This design was run with a modified .lib file in place of the original IHP SG13G2 PDK's. Gate delays, capacitances and power were changed (see the excerpt below), so these are not the results of the original IHP SG13G2. The PDK's .lef, .gds and wire RC files are unchanged.

$ cat src/rtl/shift_register_univ.sv
// Universal shift register: hold, shift right/left, parallel load, word-shifted flag.
// Optional SHIFT_ROTATE_EN adds a rot input turning both shifts into rotations.
module shift_register_univ #(
    parameter int               WIDTH   = 8,
    parameter logic [WIDTH-1:0] RST_VAL = {WIDTH{1'b0}},
    localparam int              CNT_W   = $clog2(WIDTH + 1)
) (
    input  logic             clk,
    input  logic             rst,
    input  logic             en,
    input  logic [1:0]       mode,
    input  logic             sin_r,
    input  logic             sin_l,
    input  logic [WIDTH-1:0] d,
`ifdef SHIFT_ROTATE_EN
    input  logic             rot,
`endif
    output logic [WIDTH-1:0] q,
    output logic             sout_r,
    output logic             sout_l,
    output logic [CNT_W-1:0] cnt,
    output logic             done
);

    typedef enum logic [1:0] {
        M_HOLD  = 2'b00,
        M_RIGHT = 2'b01,
        M_LEFT  = 2'b10,
        M_LOAD  = 2'b11
    } mode_e;

    localparam logic [CNT_W-1:0] CNT_MAX = CNT_W'(WIDTH);

    logic [WIDTH-1:0] q_q, q_d;
    logic [CNT_W-1:0] cnt_q, cnt_d;
    logic             done_q, done_d;
    logic             fill_r, fill_l;
    logic             shift;

`ifdef SHIFT_ROTATE_EN
    assign fill_r = rot ? q_q[0] : sin_r;
    assign fill_l = rot ? q_q[WIDTH-1] : sin_l;
`else
    assign fill_r = sin_r;
    assign fill_l = sin_l;
`endif

    always_comb begin
        q_d    = q_q;
        cnt_d  = cnt_q;
        done_d = 1'b0;
        shift  = 1'b0;
        if (en) begin
            unique case (mode_e'(mode))
                M_HOLD: ;
                M_RIGHT: begin
                    q_d   = {fill_r, q_q[WIDTH-1:1]};
                    shift = 1'b1;
                end
                M_LEFT: begin
                    q_d   = {q_q[WIDTH-2:0], fill_l};
                    shift = 1'b1;
                end
                M_LOAD: begin
                    q_d   = d;
                    cnt_d = '0;
                end
                default: ;
            endcase
        end
        // Saturate at WIDTH so done fires once per load.
        if (shift && (cnt_q < CNT_MAX)) begin
            cnt_d  = cnt_q + 1'b1;
            done_d = (cnt_q == CNT_MAX - 1'b1);
        end
    end

    always_ff @(posedge clk or negedge rst) begin
        if (!rst) begin
            q_q    <= RST_VAL;
            cnt_q  <= '0;
            done_q <= 1'b0;
        end else begin
            q_q    <= q_d;
            cnt_q  <= cnt_d;
            done_q <= done_d;
        end
    end

    assign q      = q_q;
    assign cnt    = cnt_q;
    assign done   = done_q;
    assign sout_r = q_q[0];
    assign sout_l = q_q[WIDTH-1];

endmodule

$ cat config.mk
export PLATFORM = ihp-sg13g2
export DESIGN_NAME = shift_register_univ
export DESIGN_NICKNAME = d
export VERILOG_FILES = /design/src/rtl/shift_register_univ.sv
export SDC_FILE = /design/constraint.sdc
export NUM_CORES = 1
export LEC_CHECK = 0
export ABC_AREA = 1
export ABC_CLOCK_PERIOD_IN_PS = 800
export BUFFER_PORTS_ARGS = -buffer_cell sg13g2_buf_2
export CORE_AREA = 18 18 81 84
export DETAILED_ROUTE_END_ITERATION = 8
export DIE_AREA = 0 0 99 102
export GPL_ROUTABILITY_DRIVEN = 0
export LIB_FILES = /design/modified/sg13g2_stdcell_typ_1p20V_25C.lib
export PLACE_DENSITY_LB_ADDON = 0.05
export RECOVER_POWER = 50
export SLEW_MARGIN = 20
export SYNTH_ARGS = -nofsm -noshare
export SYNTH_HDL_FRONTEND = slang
export SYNTH_SLANG_ARGS = --single-unit
export TNS_END_PERCENT = 50
$ cat constraint.sdc
create_clock -name clk -period 0.8 [get_ports clk]
set_input_delay 0.16 -clock clk [delete_from_list [all_inputs] [get_ports clk]]
set_output_delay 0.16 -clock clk [all_outputs]
set_load 0.02 [all_outputs]
$ cat ihp-sg13g2_excerpts/config.mk
# Excerpt of ihp-sg13g2/config.mk
# A value set with ?= is a default, which the design's own settings replace.
export DONT_USE_CELLS += \
sg13g2_lgcp_1 \
sg13g2_sighold \
sg13g2_slgcp_1 \
sg13g2_dfrbp_2
export MIN_ROUTING_LAYER    ?= Metal2
export MAX_ROUTING_LAYER    ?= Metal5
$ cat ihp-sg13g2_excerpts/tech.lef
# Excerpt of ihp-sg13g2/lef/sg13g2_tech.lef
LAYER Metal2
  TYPE ROUTING ;
  DIRECTION VERTICAL ;
  PITCH 0.48 ;
  WIDTH 0.20 ;
END Metal2
LAYER Metal3
  TYPE ROUTING ;
  DIRECTION HORIZONTAL ;
  PITCH 0.42 ;
  WIDTH 0.20 ;
END Metal3
LAYER Metal4
  TYPE ROUTING ;
  DIRECTION VERTICAL ;
  PITCH 0.48 ;
  WIDTH 0.20 ;
END Metal4
LAYER Metal5
  TYPE ROUTING ;
  DIRECTION HORIZONTAL ;
  PITCH 0.42 ;
  WIDTH 0.20 ;
END Metal5
# Excerpt of ihp-sg13g2/lef/sg13g2_stdcell.lef
SITE CoreSite
  CLASS CORE ;
  SIZE 0.48 BY 3.78 ;
END CoreSite
$ cat ihp-sg13g2_excerpts/setRC.tcl
# Excerpt of ihp-sg13g2/setRC.tcl
# Resistance in kohm and capacitance in pF, per um of wire. Final timing uses extracted values instead.
set_layer_rc -layer Metal2 -resistance 2.53519E-03 -capacitance 1.69121E-04
set_layer_rc -layer Metal3 -resistance 1.54329E-03 -capacitance 1.82832E-04
set_layer_rc -layer Metal4 -resistance 6.31424E-04 -capacitance 1.66454E-04
set_layer_rc -layer Metal5 -resistance 6.84051E-04 -capacitance 8.57431E-05
set_wire_rc -signal -resistance 2.07259E-03 -capacitance 1.73072E-04
set_wire_rc -clock -resistance 2.48603E-03 -capacitance 1.44812E-04
$ cat ihp-sg13g2_excerpts/modified/cells.lib
/* modified .lib: these are not the original PDK's values */
/* Excerpt of the modified library that the flow read. It holds, for a selection of cell families,
   the type with the most instances after synthesis. It also covers part of the worst setup path
   after synthesis. Some of that path's arcs have their delay table, with only the index points near
   the path's slews and loads. The other tables are samples, cut to their first index points. Other
   cells, attributes and tables are omitted. */
/* /design/modified/sg13g2_stdcell_typ_1p20V_25C.lib (modified) */
library (sg13g2_stdcell_typ_1p20V_25C) {
  delay_model : table_lookup;
  capacitive_load_unit (1,pf);
  leakage_power_unit : "1pW";
  time_unit : "1ns";
  voltage_unit : "1V";
  nom_voltage : 1.2;
  power_lut_template (POWER_7x7ds1) {
    variable_1 : input_transition_time;
    variable_2 : total_output_net_capacitance;
  }
  lu_table_template (TIMING_DELAY_7x7ds1) {
    variable_1 : input_net_transition;
    variable_2 : total_output_net_capacitance;
  }
  power_lut_template (passive_POWER_7x1ds1) {
    variable_1 : input_transition_time;
  }
  cell (sg13g2_a21oi_1) {
    area : 9.072;
    cell_leakage_power : 83.5682;
    pin (Y) {
      direction : "output";
      function : "!((A1*A2)+B1)";
      timing () {
        related_pin : "A1";
        timing_sense : negative_unate;
        timing_type : combinational;
        cell_rise (TIMING_DELAY_7x7ds1) {
          index_1 ("0.0186, 0.0966");
          index_2 ("0.001, 0.0234");
          values ( \
            "0.0379973, 0.144749", \
            "0.0588447, 0.171041" \
          );
        }
      }
      internal_power () {
        related_pin : "B1";
        rise_power (POWER_7x7ds1) {
          index_1 ("0.0186, 0.0966, 0.174");
          index_2 ("0.001, 0.0234");
          values ( \
            "0.00271188, 0.00325296", \
            "0.00264, 0.00295201", \
            "0.00282622, 0.00285944" \
          );
        }
      }
    }
    pin (A1) {
      direction : "input";
      capacitance : 0.00226044;
    }
    pin (A2) {
      direction : "input";
      capacitance : 0.00228712;
    }
    pin (B1) {
      direction : "input";
      capacitance : 0.00215872;
    }
  }
  cell (sg13g2_buf_1) {
    area : 7.2576;
    cell_leakage_power : 166.579;
    pin (X) {
      direction : "output";
      function : "A";
      timing () {
        related_pin : "A";
        timing_sense : positive_unate;
        timing_type : combinational;
        cell_rise (TIMING_DELAY_7x7ds1) {
          index_1 ("0.0186, 0.0966");
          index_2 ("0.001, 0.0234");
          values ( \
            "0.055168, 0.128", \
            "0.0921015, 0.165643" \
          );
        }
      }
    }
    pin (A) {
      direction : "input";
      capacitance : 0.00221812;
    }
  }
  cell (sg13g2_dfrbpq_1) {
    area : 48.9888;
    cell_leakage_power : 765.774;
    pin (Q) {
      direction : "output";
      function : "IQ";
      timing () {
        related_pin : "CLK";
        timing_sense : non_unate;
        timing_type : rising_edge;
        cell_rise (TIMING_DELAY_7x7ds1) {
          index_1 ("0.0186, 0.0966, 0.174");
          index_2 ("0.001, 0.0234, 0.039");
          values ( \
            "0.15006, 0.212694, 0.254277", \
            "0.186128, 0.249314, 0.291009", \
            "0.21077, 0.27384, 0.315524" \
          );
        }
      }
    }
    pin (CLK) {
      direction : "input";
      capacitance : 0.00299125;
      internal_power () {
        rise_power (passive_POWER_7x1ds1) {
          index_1 ("0.0186, 0.0966");
          values ( \
            "0.0133666, 0.0128992" \
          );
        }
      }
    }
    pin (D) {
      direction : "input";
      capacitance : 0.00153319;
    }
    pin (RESET_B) {
      direction : "input";
      capacitance : 0.00549359;
    }
    ff (IQ,IQN) {
      clear : "RESET_B'";
      clocked_on : "CLK";
      next_state : "D";
    }
  }
  cell (sg13g2_inv_2) {
    area : 7.2576;
    cell_leakage_power : 200.27;
    pin (Y) {
      direction : "output";
      function : "!(A)";
      timing () {
        related_pin : "A";
        timing_sense : negative_unate;
        timing_type : combinational;
        cell_fall (TIMING_DELAY_7x7ds1) {
          index_1 ("0.0186, 0.0966");
          index_2 ("0.001, 0.0468");
          values ( \
            "0.0176489, 0.0731002", \
            "0.0349025, 0.119594" \
          );
        }
      }
    }
    pin (A) {
      direction : "input";
      capacitance : 0.0045399;
    }
  }
  cell (sg13g2_nand2_1) {
    area : 7.2576;
    cell_leakage_power : 98.3072;
    pin (Y) {
      direction : "output";
      function : "!(A*B)";
      timing () {
        related_pin : "B";
        timing_sense : negative_unate;
        timing_type : combinational;
        cell_fall (TIMING_DELAY_7x7ds1) {
          index_1 ("0.0966, 0.174");
          index_2 ("0.001, 0.0234, 0.039");
          values ( \
            "0.0567097, 0.156807, 0.218052", \
            "0.0702726, 0.186541, 0.250802" \
          );
        }
      }
    }
    pin (A) {
      direction : "input";
      capacitance : 0.0026262;
    }
    pin (B) {
      direction : "input";
      capacitance : 0.00271009;
    }
  }
  cell (sg13g2_nor2_1) {
    area : 7.2576;
    cell_leakage_power : 82.0943;
    pin (Y) {
      direction : "output";
      function : "!(A+B)";
      timing () {
        related_pin : "A";
        timing_sense : negative_unate;
        timing_type : combinational;
        cell_rise (TIMING_DELAY_7x7ds1) {
          index_1 ("0.0186, 0.0966");
          index_2 ("0.001, 0.0234, 0.039");
          values ( \
            "0.0281051, 0.115854, 0.176006", \
            "0.0439591, 0.136707, 0.197061" \
          );
        }
        cell_fall (TIMING_DELAY_7x7ds1) {
          index_1 ("0.0186, 0.0966, 0.174");
          index_2 ("0.001, 0.0234, 0.039");
          values ( \
            "0.0168485, 0.0513619, 0.0745422", \
            "0.0344626, 0.0825755, 0.107484", \
            "0.0445636, 0.106292, 0.135374" \
          );
        }
      }
      internal_power () {
        related_pin : "B";
        rise_power (POWER_7x7ds1) {
          index_1 ("0.0186, 0.0966, 0.174");
          index_2 ("0.001, 0.0234, 0.039");
          values ( \
            "0.00266232, 0.00316028, 0.00316326", \
            "0.00256289, 0.00285839, 0.00290072", \
            "0.00274655, 0.00283202, 0.00285472" \
          );
        }
      }
    }
    pin (A) {
      direction : "input";
      capacitance : 0.00234132;
    }
    pin (B) {
      direction : "input";
      capacitance : 0.00224768;
    }
  }
  cell (sg13g2_nor2b_1) {
    area : 9.072;
    pin (Y) {
      direction : "output";
      function : "!(A+!B_N)";
      timing () {
        related_pin : "B_N";
        timing_sense : positive_unate;
        timing_type : combinational;
        cell_fall (TIMING_DELAY_7x7ds1) {
          index_1 ("0.0186, 0.0966, 0.174");
          index_2 ("0.001, 0.0234");
          values ( \
            "0.0394822, 0.0756557", \
            "0.0618569, 0.0988216", \
            "0.0757462, 0.113368" \
          );
        }
      }
    }
    pin (A) {
      direction : "input";
      capacitance : 0.00225108;
    }
    pin (B_N) {
      direction : "input";
      capacitance : 0.00174477;
    }
  }
  cell (sg13g2_xnor2_1) {
    area : 14.5152;
    cell_leakage_power : 188.924;
    pin (Y) {
      direction : "output";
      function : "!(A^B)";
      timing () {
        related_pin : "A";
        timing_sense : non_unate;
        timing_type : combinational;
        cell_rise (TIMING_DELAY_7x7ds1) {
          index_1 ("0.0186, 0.0966, 0.174");
          index_2 ("0.001, 0.0234, 0.039");
          values ( \
            "0.0565719, 0.193872, 0.287401", \
            "0.0852153, 0.227326, 0.321234", \
            "0.103009, 0.256222, 0.350941" \
          );
        }
      }
    }
    pin (A) {
      direction : "input";
      capacitance : 0.00399147;
    }
    pin (B) {
      direction : "input";
      capacitance : 0.0036127;
    }
  }
}
Results with the modified .lib:
* Cells and area after synthesis, for the excerpt's cell types *
cells by type
  cell                          number  area of all instances (µm²)
  a21oi_1                       21      190.5
  nor2_1                        18      130.6
  dfrbpq_1                      13      636.9
  nor2b_1                       6       54.4
  inv_2                         6       43.5
  nand2_1                       3       21.8
  buf_1                         2       14.5
  xnor2_1                       1       14.5
  types not in the excerpt (6)  17      163.1
  total                         87      1269.9

* Cell delays on the worst setup path before layout *
No wires, ideal clock.

start of the path
  path type = register to register
  launch clock arrival = 0.0000 ns

arc by arc
  cell      timing arc  edges       input transition (ns)  output load (pF)  arc delay (ns)  arrival at the output (ns)
  dfrbpq_1  CLK->Q      rise->rise  0.0000                 0.0311            0.2245          0.2245
  nand2_1   B->Y        rise->fall  0.1286                 0.0022            0.0680          0.2925
  nor2_1    B->Y        fall->rise  0.0444                 0.0044            0.0428          0.3352
  nor2_1    A->Y        rise->fall  0.0399                 0.0017            0.0229          0.3581
  nor2b_1   B_N->Y      fall->fall  0.0140                 0.0024            0.0404          0.3985
  nor2_1    A->Y        fall->rise  0.0146                 0.0046            0.0414          0.4399
  inv_2     A->Y        rise->fall  0.0380                 0.0015            0.0227          0.4626

end of the path
  arrival time = 0.4626 ns
  data required time = 0.6895 ns
  slack = 0.2269 ns

Results with the modified .lib:
==> results.sh <==
export IMPL_crit_family="flip-flops"
export IMPL_clk_pin_slew_ns=0.10
export IMPL_die_area_um2=10100
export IMPL_cts_root_buf="buf_2"
export IMPL_metal2Wirelength_um=1580
export IMPL_cp_end_kind="output port"
export IMPL_firstDrtPassIters=4
export IMPL_fin_area_um2=1580
export IMPL_avgViaCountPerCell=5.44
export IMPL_postCtsSetupRepairBufs=0
export IMPL_p_leak_nw=217
export IMPL_critPathArrivalTime_ns=0.58
export IMPL_setup_ws_ns=0.0572
export IMPL_ff2ff_setup_slack_ns=0.17
export IMPL_pin_count=30
export IMPL_cpPeakStageDelay_ns=0.24
export IMPL_fmax_mhz=1350
export IMPL_tightest_slew_ns=0.250
export IMPL_wl_metal3_um=1200
export IMPL_diodes=0
export IMPL_pwr_density_cell_nw_per_um2=1360
export IMPL_synth_main_ff_cell="dfrbpq_1"
export IMPL_n_tap_cell=0
export IMPL_synth_area_top_cells="dfrbpq_1 (50%), a21oi_1 (15%), nor2_1 (10%), nor2b_1 (4.3%), inv_2 (3.4%)"
export IMPL_crit_chain="buf_2"
export IMPL_netlist_top_cells_count="a21oi_1 (21), nor2_1 (18), dfrbpq_1 (13), inv_2 (6), nor2b_1 (6)"
export IMPL_start_util_pct=31.7
export IMPL_dpl_worst_slack_ns=0.0759
export IMPL_core_area_um2=4010
export IMPL_postRouteAntennaNets=0
export IMPL_grtUsageTotal_pct=4.08
export IMPL_drt_initial_drc_count=16
export IMPL_crit_slowest_cell="dfrbpq_1"
export IMPL_synth_cell_types=14
export IMPL_die_w_um=99
export IMPL_wl_per_cell_um=23.4
export IMPL_wl_metal4_um=58
export IMPL_overflow=0
export IMPL_startpoint="cnt[0]"
export IMPL_first_global_vias=688
export IMPL_nFillCells=282
export IMPL_max_cap_viol_count=0
export IMPL_vias=658
export IMPL_grt_max_degree=9
export IMPL_grt_pass1_wl_um=4440
export IMPL_hp_class="in -> reg"
export IMPL_setup_viol=0
export IMPL_place_hpwl_um=2350
export IMPL_port_buffers=29
export IMPL_dp_cells=117
export IMPL_path_max_fanout=6
export IMPL_tns_ns=0
export IMPL_rr_endpoint="cnt[2]"
export IMPL_syn_avg_cell_area_um2=14.6
export IMPL_die_y_um=102
export IMPL_whs_path_depth=3
export IMPL_areaGrowthSynthToFinish_pct=24.1
export IMPL_syn_nets=102
export IMPL_syn_inst=87
export IMPL_reg2reg_from="cnt[3]"
export IMPL_synth_most_common_cell="a21oi_1"
export IMPL_drv_fanout=0
export IMPL_fin_nets=137
export IMPL_setup_worst_path_end="cnt[0]"
export IMPL_htreeDepth=1
export IMPL_cts_sinks=13
export IMPL_place_area_um2=1560
export IMPL_finalCriticalPeriod_ns=0.743
export IMPL_crit_cells=1
export IMPL_relSlewSlack_pct=90.0
export IMPL_ys_warn_count=1
export IMPL_rsz0062_at_grt="no"
export IMPL_drc=0
export IMPL_status="finished, final reports clean"
export IMPL_hold_ws_ns=0.122
export IMPL_finalCritPeriodShare_pct=92.8
export IMPL_ys_seq_area_share_pct=50.1
export IMPL_syn_cell_area_um2=1270
export IMPL_reg2regPathDepth=7
export IMPL_hold_viol=0
export IMPL_cts_tree="done"
export IMPL_clockBufferDepth=2
export IMPL_ys_ff_latch=13
export IMPL_cts_buffers=3
export IMPL_start_kind="flop"
export IMPL_antenna_found_initial=0
export IMPL_row_count=17
export IMPL_clock_latency_ns=0.20
export IMPL_path_buf_inv=1
export IMPL_drt_wl_total_um=2830
export IMPL_holdBufCountCts=0
export IMPL_instances_no_fill=121
export IMPL_cts_resized_gates=0
export IMPL_drive_gt1_share_pct=36.4
export IMPL_worstPathRequired_ns=0.64
export IMPL_path_class="reg -> out"
export IMPL_peakVddDrop_v=0.00777
export IMPL_yosysTopAreaCell="dfrbpq_1"
export IMPL_slew_violations=0
export IMPL_finalClockSkew_ns=0.00926
export IMPL_synth_top_area_share_pct=50.1
==> worst min-delay path by stage <==
stage          slack [ns]      to  start
2_1_floorplan        0.25  cnt[0]    rst
3_3_place_gp         0.27    q[7]   q[7]
3_5_place_dp         0.27    q[7]   q[7]
4_1_cts              0.12    q[7]   d[7]
5_1_grt              0.13    q[7]   d[7]
6_report             0.12    q[7]   d[7]
==> per-layer routing <==
metal / global-route usage [%] / vias up / part of all wire (%)
Metal2: 10.8 / 284 / 56
Metal4: 0 / 0 / 2.0
Metal3: 6.02 / 12 / 42
Metal1: - / 362 / -
Metal5: 0 / - / 0
==> state kept, by name, indices dropped and copies added (netlist names) <==
name	cells
cnt	4
done	1
q	8
==> cell usage in the layout, fill, tap and decap left out <==
master,netlist,routed
xnor2_1,1,1
nor2_2,4,4
a22oi_1,4,4
nor3_1,2,2
nor2b_1,6,7
buf_1,2,4
buf_2,0,31
dfrbpq_1,13,13
inv_1,4,4
a21oi_1,21,21
inv_2,6,6
nand2_1,3,3
inv_4,1,1
buf_4,0,1
nor2b_2,2,1
nor2_1,18,18
==> through the flow <==
step                      power [mW]  utilization, %
final                           2.14            39.3
after global routing            2.25            39.3
after detailed placement        1.93            38.9
after global placement          1.93            38.9
after CTS                       2.17            39.9
after floorplan                 1.72               -
==> final cells by class <==
cell class | instances | area [µm²] | share of cell area, %
clock buffers | 4 | 41.7 | 2.65
multi-input cells | 61 | 539 | 34.2
inverters | 11 | 76.2 | 4.83
flip-flops and latches | 13 | 637 | 40.4
repair buffers | 32 | 283 | 18.0
==> cells by family after synthesis <==
| family | after synthesis | share of synthesized area, % |
|---|---|---|
| simple gates | 35 | 23.1 |
| compound gates | 25 | 18.4 |
| flops | 13 | 50.1 |
| buf+inv | 13 | 7.14 |
| xor+xnor | 1 | 1.14 |
==> power breakdown <==
| part | switching (mW) | internal (mW) |
|---|---|---|
| combinational | 0.264 | 0.257 |
| sequential | 0.0853 | 1.28 |
| clock | 0.147 | 0.113 |
| total | 0.496 | 1.65 |
Power figures use the tool's default switching activity.
